===== src/rtl/pipe_hazard_ctl.sv =====
// Stall/flush controller for the five-stage pipeline: post-reset clearing, load-use bubbles,
// taken-branch flushes and data-memory waits with a timeout, plus saturating statistics.
module pipe_hazard_ctl #(
    parameter int INIT_CYCLES = 3,
    parameter int MEM_TIMEOUT = 255,
    parameter int CNT_W       = 16
) (
    input  logic             clk,
    input  logic             rst,
    input  logic [4:0]       id_rs,
    input  logic [4:0]       id_rt,
    input  logic             id_ex_memread,
    input  logic [4:0]       id_ex_rt,
    input  logic             branch_taken,
    input  logic             dmem_req,
    input  logic             dmem_ready,
    output logic             pc_en,
    output logic             if_id_en,
    output logic             id_ex_en,
    output logic             ex_mem_en,
    output logic             mem_wb_en,
    output logic             if_id_flush,
    output logic             id_ex_flush,
    output logic             ex_mem_flush,
    output logic [CNT_W-1:0] stall_cnt,
    output logic [CNT_W-1:0] flush_cnt,
    output logic             timeout_err
);

    localparam int IW = (INIT_CYCLES > 1) ? $clog2(INIT_CYCLES) : 1;
    localparam int WW = $clog2(MEM_TIMEOUT + 1);

    typedef enum logic [1:0] {
        ST_INIT     = 2'd0,
        ST_RUN      = 2'd1,
        ST_MEM_WAIT = 2'd2
    } state_e;

    state_e           state_q, state_d;
    logic [IW-1:0]    init_cnt_q, init_cnt_d;
    logic [WW-1:0]    wait_cnt_q, wait_cnt_d;
    logic [CNT_W-1:0] stall_cnt_q, stall_cnt_d;
    logic [CNT_W-1:0] flush_cnt_q, flush_cnt_d;
    logic             timeout_err_q, timeout_err_d;

    logic apply_rules;
    logic branch_fire;
    logic load_use;

    assign load_use = id_ex_memread && (id_ex_rt != 5'd0) &&
                      ((id_ex_rt == id_rs) || (id_ex_rt == id_rt));

    // NOTE: every output and next-state is given a default before the case so no path
    // leaves a variable unassigned, which would otherwise infer a latch.
    always_comb begin
        pc_en         = 1'b0;
        if_id_en      = 1'b0;
        id_ex_en      = 1'b0;
        ex_mem_en     = 1'b0;
        mem_wb_en     = 1'b0;
        if_id_flush   = 1'b0;
        id_ex_flush   = 1'b0;
        ex_mem_flush  = 1'b0;
        state_d       = state_q;
        init_cnt_d    = init_cnt_q;
        wait_cnt_d    = wait_cnt_q;
        timeout_err_d = timeout_err_q;
        apply_rules   = 1'b0;
        branch_fire   = 1'b0;

        case (state_q)
            ST_INIT: begin
                if_id_flush  = 1'b1;
                id_ex_flush  = 1'b1;
                ex_mem_flush = 1'b1;
                if (init_cnt_q == IW'(INIT_CYCLES - 1)) begin
                    init_cnt_d = '0;
                    state_d    = ST_RUN;
                end else begin
                    init_cnt_d = init_cnt_q + IW'(1);
                end
            end
            ST_RUN: begin
                if (dmem_req && !dmem_ready) begin
                    wait_cnt_d = WW'(1);
                    state_d    = ST_MEM_WAIT;
                end else begin
                    apply_rules = 1'b1;
                end
            end
            ST_MEM_WAIT: begin
                // The RUN cycle that entered this state already counted as stall cycle one.
                if (dmem_ready || (wait_cnt_q == WW'(MEM_TIMEOUT))) begin
                    apply_rules = 1'b1;
                    wait_cnt_d  = '0;
                    state_d     = ST_RUN;
                    if (!dmem_ready) timeout_err_d = 1'b1;
                end else begin
                    wait_cnt_d = wait_cnt_q + WW'(1);
                end
            end
            default: state_d = ST_INIT;
        endcase

        if (apply_rules) begin
            if (branch_taken) begin
                branch_fire  = 1'b1;
                pc_en        = 1'b1;
                if_id_en     = 1'b1;
                id_ex_en     = 1'b1;
                ex_mem_en    = 1'b1;
                mem_wb_en    = 1'b1;
                if_id_flush  = 1'b1;
                id_ex_flush  = 1'b1;
                ex_mem_flush = 1'b1;
            end else if (load_use) begin
                id_ex_flush = 1'b1;
                ex_mem_en   = 1'b1;
                mem_wb_en   = 1'b1;
            end else begin
                pc_en     = 1'b1;
                if_id_en  = 1'b1;
                id_ex_en  = 1'b1;
                ex_mem_en = 1'b1;
                mem_wb_en = 1'b1;
            end
        end
    end

    always_comb begin
        stall_cnt_d = stall_cnt_q;
        flush_cnt_d = flush_cnt_q;
        if ((state_q != ST_INIT) && !pc_en && (stall_cnt_q != '1))
            stall_cnt_d = stall_cnt_q + CNT_W'(1);
        if (branch_fire && (flush_cnt_q != '1))
            flush_cnt_d = flush_cnt_q + CNT_W'(1);
    end

    // NOTE: sequential state uses non-blocking assignments so every register samples the
    // pre-edge values; the asynchronous reset clears all state, counters included.
    always_ff @(posedge clk or negedge rst) begin
        if (!rst) begin
            state_q       <= ST_INIT;
            init_cnt_q    <= '0;
            wait_cnt_q    <= '0;
            stall_cnt_q   <= '0;
            flush_cnt_q   <= '0;
            timeout_err_q <= 1'b0;
        end else begin
            state_q       <= state_d;
            init_cnt_q    <= init_cnt_d;
            wait_cnt_q    <= wait_cnt_d;
            stall_cnt_q   <= stall_cnt_d;
            flush_cnt_q   <= flush_cnt_d;
            timeout_err_q <= timeout_err_d;
        end
    end

    assign stall_cnt   = stall_cnt_q;
    assign flush_cnt   = flush_cnt_q;
    assign timeout_err = timeout_err_q;

endmodule


===== config.mk =====
export PLATFORM = asap7
export DESIGN_NAME = pipe_hazard_ctl
export DESIGN_NICKNAME = d
export VERILOG_FILES = /design/src/rtl/pipe_hazard_ctl.sv
export SDC_FILE = /design/constraint.sdc
export NUM_CORES = 1
export LEC_CHECK = 0
export BUFFER_PORTS_ARGS = -buffer_cell BUFx3_ASAP7_75t_R
export CORE_MARGIN = 1
export CORE_UTILIZATION = 40
export CORNER = TC
export DETAILED_ROUTE_END_ITERATION = 12
export PLACE_DENSITY = 0.68
export SYNTH_ARGS = -nofsm -noshare
export SYNTH_HDL_FRONTEND = slang
export SYNTH_SLANG_ARGS = --single-unit

===== constraint.sdc =====
# times in ps, capacitances in fF
create_clock -name clk -period 1047 [get_ports clk]
set_input_delay 52.35 -clock clk [delete_from_list [all_inputs] [get_ports clk]]
set_output_delay 52.35 -clock clk [all_outputs]
set_load 3 [all_outputs]

==> results.cfg, run 1 <==
[clock_network]
cts-htree-levels = 2
clockBufferDepth = 2
clk_latency_ps = 55
cts_sinks = 45
cts_tree = done
cts_hold_buf = 0
cts_resized = 0
cts-root-buf = BUFx2
path_clk_slew_ps = 41
cts_setup_buffers = 0
cts_made_buffers = 5

[sta]
setup_violations = 0
hold_viol_final = 0
fin_crit_sh_pct = 38.5
slew_violations = 0
slew_headroom_pct = 56.5
setup_tns_ps = 0
layout_min_cycle_time_ps = 403
timing.fmax_ghz = 2.48
rsz0062_at_grt = no
clock_skew_ps = 5.46
tightest_slew_ps = 139
setup_ws_ps = 644

[grt]
grt_max_degree = 46
grt_pass1_vias = 2452
grt.total_usage_pct = 6.33
grt_pass1_wl_mm = 1.13
overflow = 0

[floorplanning]
die_y_um = 11.6
core_area_um2 = 89.8
initial_core_util_pct = 40.8
rows = 35
die_w_um = 11.6
dieArea_um2 = 134
ios = 62

[placed_design]
dp_cells = 413
dp_hpwl_um = 524
port_buffers = 61
gp_congestion = 0.536
place_ws_ps = 647

[final_layout]
final.fill_count = 491
stdcell_count = 421
nets = 371
areaGrowthSynthToFinish_pct = 25.8
antenna_cells = 0
drive_gt1_share_pct = 34.2

[job]
cap_violations = 0

[critical_path]
crit_path_top_delay_cell = DFFASRHQNx1
path_max_fanout = 13
crit_top_cell = OR5x1
startpoint_type = register
critPathBufInv = 0
worstPathArrival_ps = 439
path_class = register to register
crit_family = simple AND/OR/NAND/NOR gates
required_ps = 1083
cp-end-kind = register
path_cells = OR4x1, OR5x1, OR5x1, NAND3x1, OR3x2, XNOR2x1
cp_slowest_stage_delay_ps = 79

[logic_synthesis]
yosys_register_bits = 45
synth.avg_cell_area_um2 = 0.149
netlist_area_um2 = 36.7
yosysSeqAreaShare_pct = 46.5
yosysWarningCount = 1
netlist_instances = 247
synth_cell_types = 30

[detailed_routing]
drt_iter0_markers = 57
drt_first_pass_iters = 5
viasPerCell = 6.06
route.detailed.drc = 0
drt.antenna.violating_nets = 0
drt_wl_total_um = 667
wl_per_cell_um = 1.58
vias = 2553

[run_status]
outcome = completed

[power]
ir_drop_mv = 1.22
cellLeakagePower_nw = 34.8
power.total_mw = 0.203
p_per_area_nw_per_um2 = 4400

[worst_hold_path]
hold_class = primary input to async pin
[final cells by class]
| class | count | area, um2 | area share (%) |
|---|---|---|---|
| tie cells | 45 | 1.97 | 4.26 |
| repair buffers | 61 | 5.34 | 11.6 |
| flip-flops and latches | 45 | 17.1 | 37.0 |
| inverters | 44 | 1.92 | 4.17 |
| clock buffers | 8 | 0.919 | 1.99 |
| multi-input cells | 148 | 16.9 | 36.6 |
| well taps | 70 | 2.04 | 4.42 |
[worst paths after layout]
| path | start | endpoint | slack, ps | cells after the start |
|---|---|---|---|---|
| min in group clk | dmem_ready | wait_cnt_q[0] | 18 | 3 |
| max | flush_cnt[1] | flush_cnt[5] | 644 | 6 |
| min reg2reg | stall_cnt[15] | stall_cnt[15] | 60 | 1 |
| max in group asynchronous | rst | flush_cnt[3] | 1001 | 1 |
| min | rst | stall_cnt[7] | 8 | 1 |
| max reg2reg | flush_cnt[1] | flush_cnt[5] | 644 | 6 |
[where the power goes]
| group | leakage [nW] | switching (mW) | total, mW | internal, mW |
|---|---|---|---|---|
| clock network | 1.13 | 0.0161 | 0.0314 | 0.0152 |
| registers | 7.79 | 0.0144 | 0.0744 | 0.0599 |
| logic | 25.9 | 0.0516 | 0.0971 | 0.0455 |
[kinds of logic (layout without fill, tap and decap cells)]
| family | Yosys count | in the layout | share of synthesized area (%) |
|---|---|---|---|
| buffers and inverters | 53 | 113 | 7.27 |
| other | 1 | 45 | 0.119 |
| and+or+nand+nor | 75 | 75 | 19.9 |
| DFF | 45 | 45 | 46.5 |
| AOI/OAI and AO/OA | 43 | 43 | 12.9 |
| xor gates and xnor gates | 30 | 30 | 13.3 |
[synthesized netlist by cell type]
cell | instances | area share, %
NAND3x1 | 1 | 0.44
DFFASRHQNx1 | 45 | 47
NOR2x1 | 10 | 2.4
OR2x2 | 3 | 0.72
AND3x1 | 12 | 2.9
BUFx2 | 7 | 1.4
OR3x2 | 4 | 1.1
BUFx3 | 1 | 0.24
OA22x2 | 1 | 0.40
AO32x1 | 1 | 0.32
OAI21x1 | 10 | 3.2
AND2x2 | 9 | 2.1
XOR2x2 | 10 | 4.4
AO211x2 | 1 | 0.64
XNOR2x1 | 5 | 2.4
OR4x1 | 11 | 3.1
OA21x2 | 5 | 1.4
NAND2x1 | 6 | 1.4
BUFx6f | 1 | 0.40
OR3x1 | 4 | 0.95
AOI21x1 | 10 | 3.2
XNOR2x2 | 15 | 6.6
AND4x1 | 3 | 0.83
AND5x1 | 1 | 0.32
AO21x1 | 12 | 2.9
OA211x2 | 3 | 0.95
NOR3x1 | 1 | 0.44
TIEHIx1 | 1 | 0.12
OR5x1 | 10 | 3.2
INVx1 | 44 | 5.2
[layout by cell type (no fill, tap or decap), drive strengths merged]
cell type and instances:
BUF 69, DFFASRHQN 45, TIEHI 45, INV 44, XNOR2 20, AO21 12, AND3 12, OR4 11
NOR2 10, XOR2 10, OR5 10, AOI21 10, OAI21 10, AND2 9, OR3 8, NAND2 6
OA21 5, OA211 3, OR2 3, AND4 3, OA22 1, AO211 1, AND5 1, NAND3 1
NOR3 1, AO32 1
[routing by layer]
metal	GRT usage, %	wire length (um)
M7	0	0
M6	0	0
M5	2.25	32
M4	2.53	53
M3	12.4	328
M2	14.0	253
[sequential cells by signal, summed over array words and instances, names as in the netlist]
register and cells:
init_cnt_q 2, stall_cnt 16, state_q 2, flush_cnt 16
wait_cnt_q 8, timeout_err 1
[metrics by stage]
step / area [um2] / util [%] / hold WS [ps]
after floorplan: 38.6 / - / 31.2
after global placement: 45.2 / 50.4 / 59.5
after detailed placement: 45.2 / 50.4 / 60.1
after CTS: 46.2 / 51.4 / 9.68
after global routing: 46.2 / 51.4 / 4.56
final: 46.2 / 51.4 / 7.76
Note: power is estimated with default switching activity, not from simulation.
==> run 2, diff against run 1 <==
==> constraint.sdc (replaced) <==
# times in ps, capacitances in fF
create_clock -name clk -period 410 [get_ports clk]
set_input_delay 20.5 -clock clk [delete_from_list [all_inputs] [get_ports clk]]
set_output_delay 20.5 -clock clk [all_outputs]
set_load 3 [all_outputs]
==> results.cfg, run 2 (synthesis gave the netlist of run 1 again) <==
[grt]
grt_pass1_vias = 2482
grt.total_usage_pct = 6.39
use_m2_pct = 14.4
overflow = 0
grt_use_m4_pct = 2.76
top_usage_layer = M2
use_m3_pct = 12.1
grt_max_degree = 25
grt_pass1_wl_mm = 1.14

[clock_network]
cts_resized = 0
cts_hold_buf = 6
clk_latency_ps = 56
path_clk_slew_ps = 40
cts_tree = done
cts_sinks = 45
cts_made_buffers = 5
cts-root-buf = BUFx2
cts_setup_buffers = 0
cts-htree-levels = 2
clockBufferDepth = 2

[final_layout]
final_common_cell = BUFx3
nets = 379
areaGrowthSynthToFinish_pct = 26.6
drive_gt1_share_pct = 35.3
mostFrequentLayoutCells = BUFx3, DFFASRHQNx1, TIEHIx1
antenna_cells = 0
final.fill_count = 463

[critical_path]
crit_top_cell = OR5x1
path_max_fanout = 13
startpoint_type = register
path_cells = OR4x1, OR5x1, OR5x1, NAND3x1, OR3x2, XNOR2x1
crit_path_top_delay_cell = DFFASRHQNx1
worstPathArrival_ps = 426
required_ps = 446
cp_slowest_stage_delay_ps = 79
cp-end-kind = register
crit_family = simple AND/OR/NAND/NOR gates
critPathBufInv = 0
path_class = register to register

[sta]
timing.fmax_ghz = 2.56
layout_min_cycle_time_ps = 390
hold_ws_ps = 3.49
rsz0062_at_grt = no
setup_violations = 0
tightest_slew_ps = 121
setup_tns_ps = 0
hold_viol_final = 0
fin_crit_sh_pct = 95.2
clock_skew_ps = 5.93
slew_headroom_pct = 62.1
slew_violations = 0

[detailed_routing]
route.detailed.drc = 0
viasPerCell = 6.01
drt_first_pass_iters = 4
vias = 2566
drt_iter0_markers = 72
drt_wl_total_um = 666
dr_wl_m4_um = 59
drt.antenna.violating_nets = 0
m2Wirelength_um = 256
wl_m3_um = 317
wl_per_cell_um = 1.56

[power]
ir_drop_mv = 3.52
p_per_area_nw_per_um2 = 10800
power.total_mw = 0.502
cellLeakagePower_nw = 35.1

[placed_design]
dp_hpwl_um = 513
port_buffers = 61
gp_congestion = 0.538

[floorplanning]
die_w_um = 11.6
die_y_um = 11.6
core_area_um2 = 89.8
rows = 35
initial_core_util_pct = 40.8
dieArea_um2 = 134
ios = 62

[run_status]
outcome = completed

[worst_hold_path]
hold_class = primary input to register

[job]
cap_violations = 0
-- run 2: cell types whose count changed in the layout (fill, tap and decap cells not counted) --
cell   previous run  this run
BUFx2             5        11
BUFx3            61        63
BUFx8             2         0
-- run 2: metal layers --
metal | vias up | share of wire (%)
M1 | 989 | -
M2 | 1395 | 38
M3 | 139 | 48
M4 | 43 | 8.9
M5 | 0 | 5.0
M6 | 0 | 0
M7 | - | 0
-- run 2: report_power, final --
| group | internal [mW] | switching (mW) |
|---|---|---|
| clock network | 0.0228 | 0.0393 |
| logic | 0.118 | 0.131 |
| registers | 0.153 | 0.0375 |
-- run 2: layout make-up --
type / count / area [um2] / share of cell area [%]
Multi-Input combinational cell: 148 / 16.9 / 36.4
Sequential cell: 45 / 17.1 / 36.7
Timing Repair Buffer: 69 / 5.95 / 12.8
Clock buffer: 6 / 0.569 / 1.22
Tie cell: 45 / 1.97 / 4.24
Tap cell: 70 / 2.04 / 4.40
Inverter: 44 / 1.92 / 4.15
-- run 2: path summary, 6_finish.rpt --
path	start	endpoint	slack, ps	cells past startpoint
min in group asynchronous	rst	flush_cnt[15]	12	4
max in group asynchronous	rst	stall_cnt[3]	303	5
worst max-delay path	flush_cnt[1]	flush_cnt[2]	20	6
worst min register to register	stall_cnt[15]	stall_cnt[15]	57	1
worst max register to register	flush_cnt[1]	flush_cnt[2]	20	6
worst min-delay path	dmem_ready	wait_cnt_q[0]	3	4
-- run 2: worst min-delay path: cells and delay by family --
| family | cells | cell delay (ps) |
|---|---|---|
| compound gates | 2 | 28 |
| buf+inv | 2 | 31 |
-- run 2: per-stage QoR --
step                setup slack, ps  area (um2)  utilization [%]  std cells
global placement               28.4        45.4             50.6        415
finish                         19.6        46.4             51.7        427
CTS                            21.1        46.4             51.7        427
floorplan                      40.6        38.6                -        291
detailed placement             23.3        45.4             50.6        415
global route                   10.3        46.4             51.7        427
==> run 3, diff against run 2 <==
--- a/config.mk
+++ b/config.mk
@@ -7,10 +7,10 @@
 export LEC_CHECK = 0
 export BUFFER_PORTS_ARGS = -buffer_cell BUFx3_ASAP7_75t_R
 export CORE_MARGIN = 1
-export CORE_UTILIZATION = 40
+export CORE_UTILIZATION = 55
 export CORNER = TC
 export DETAILED_ROUTE_END_ITERATION = 12
-export PLACE_DENSITY = 0.68
+export PLACE_DENSITY = 0.86
 export SYNTH_ARGS = -nofsm -noshare
 export SYNTH_HDL_FRONTEND = slang
 export SYNTH_SLANG_ARGS = --single-unit
==> results.cfg, run 3 (synthesis gave the netlist of run 1 again) <==
[grt]
grt_pass1_vias = 2444
grt_pass1_wl_mm = 1.10
grt.total_usage_pct = 8.36
overflow = 0
grt_max_degree = 46

[sta]
setup_violations = 0
setup_tns_ps = 0
clock_skew_ps = 6.05
fin_crit_sh_pct = 94.4
slew_headroom_pct = 37.9
hold_ws_ps = 12.6
hold_viol_final = 0
tightest_slew_ps = 199
layout_min_cycle_time_ps = 387
rsz0062_at_grt = no
setup_ws_ps = 23.1
timing.fmax_ghz = 2.58
slew_violations = 0

[critical_path]
crit_top_cell = OR5x1
worstPathArrival_ps = 424
cp.depth = 6
r2r-start = flush_cnt[0]
crit_family = simple AND/OR/NAND/NOR gates
reg2reg_depth = 6
startpoint_type = register
required_ps = 447
r2r_setup_slack_ps = 23
cp-end-kind = register
crit_path_top_delay_cell = DFFASRHQNx1
critPathBufInv = 0
path_max_fanout = 13
cp_slowest_stage_delay_ps = 80
worstReg2RegEnd = flush_cnt[8]
path_cells = OR4x1, OR5x1, OR5x1, NAND3x2, OR3x2, XNOR2x1
path_class = register to register

[floorplanning]
core_area_um2 = 63.4
die_w_um = 10.2
die_y_um = 10.2
rows = 29
initial_core_util_pct = 57.8
ios = 62
dieArea_um2 = 103

[placed_design]
place_ws_ps = 9.59
port_buffers = 61
dp_hpwl_um = 527
gp_congestion = 0.553

[detailed_routing]
wl_per_cell_um = 1.63
drt.antenna.violating_nets = 0
wl_m3_um = 329
route.detailed.drc = 0
viasPerCell = 6.23
dr_wl_m4_um = 70
drt_first_pass_iters = 4
drt_iter0_markers = 63
m2Wirelength_um = 223
vias = 2587
drt_wl_total_um = 676

[clock_network]
cts_made_buffers = 5
clk_latency_ps = 56
cts_sinks = 45
cts_setup_buffers = 0
path_clk_slew_ps = 41
cts-htree-levels = 2
cts-root-buf = BUFx2
cts_tree = done
clockBufferDepth = 2

[power]
cellLeakagePower_nw = 35.4
ir_drop_mv = 3.26
p_per_area_nw_per_um2 = 11200

[final_layout]
mostFrequentLayoutCells = BUFx3, DFFASRHQNx1, TIEHIx1
drive_gt1_share_pct = 35.6
nets = 377
areaGrowthSynthToFinish_pct = 26.5
final_common_cell = BUFx3
antenna_cells = 0

[job]
cap_violations = 0

[worst_hold_path]
hold_class = primary input to register
hold_path_end = state_q[1]
hp-start = dmem_req
hold_depth = 4

[run_status]
outcome = completed
run 3: cell count changes in the layout (fill, tap and decap cells not counted):
cell,before,now
BUFx2,11,10
BUFx8,0,2
BUFx3,63,62
NAND3x1,1,0
NAND3x2,0,1
run 3: how the worst max path moves through the flow:
| stage | start | endpoint | slack, ps |
|---|---|---|---|
| after global placement | flush_cnt[1] | flush_cnt[2] | 16 |
| after CTS | flush_cnt[0] | flush_cnt[8] | 8 |
| after global routing | flush_cnt[0] | flush_cnt[8] | 13 |
| after detailed placement | flush_cnt[1] | flush_cnt[5] | 10 |
| final | flush_cnt[0] | flush_cnt[8] | 23 |
| after floorplan | flush_cnt[1] | flush_cnt[10] | 41 |
run 3: layer usage:
layer	share of wire (%)	up-vias	GRT usage, %
M7	0	-	0
M6	0	0	0
M5	7.8	0	3.82
M4	10	45	2.86
M3	49	177	16.8
M2	33	1381	17.7
M1	-	984	-
run 3: worst reg2reg max path, stage by stage, from the launching register on:
cell,delay [ps]
DFFASRHQNx1,80
OR4x1,55
OR5x1,67
OR5x1,64
NAND3x2,45
OR3x2,35
XNOR2x1,22
run 3: stage by stage:
stage	std cells	cell area (um2)	util (%)	power, mW
final	415	46.4	73.1	0.522
after global routing	415	46.4	73.1	0.540
after CTS	414	46.2	72.8	0.522
after detailed placement	402	45.0	70.9	0.444
after global placement	402	45.0	70.9	0.440
after floorplan	291	38.6	-	0.378
run 3: area by class of cell:
| type | count | area [um2] |
|---|---|---|
| clock buffers | 8 | 0.919 |
| fillers | 319 | 17.0 |
| inverters | 44 | 1.92 |
| multi-input cells | 148 | 17.0 |
| flip-flops and latches | 45 | 17.1 |
| well taps | 58 | 1.69 |
| tie cells | 45 | 1.97 |
| repair buffers | 67 | 5.79 |
run 3: repair_timing:
item,in CTS,in global routing
hold buffers,4,1
endpoints found under the hold margin,47,1
setup endpoints to repair,0,7
gates resized for setup,0,1
run 3: power by group:
group	switching [mW]	internal, mW
Sequential	0.0369	0.153
Clock	0.0412	0.0389
Combinational	0.134	0.117
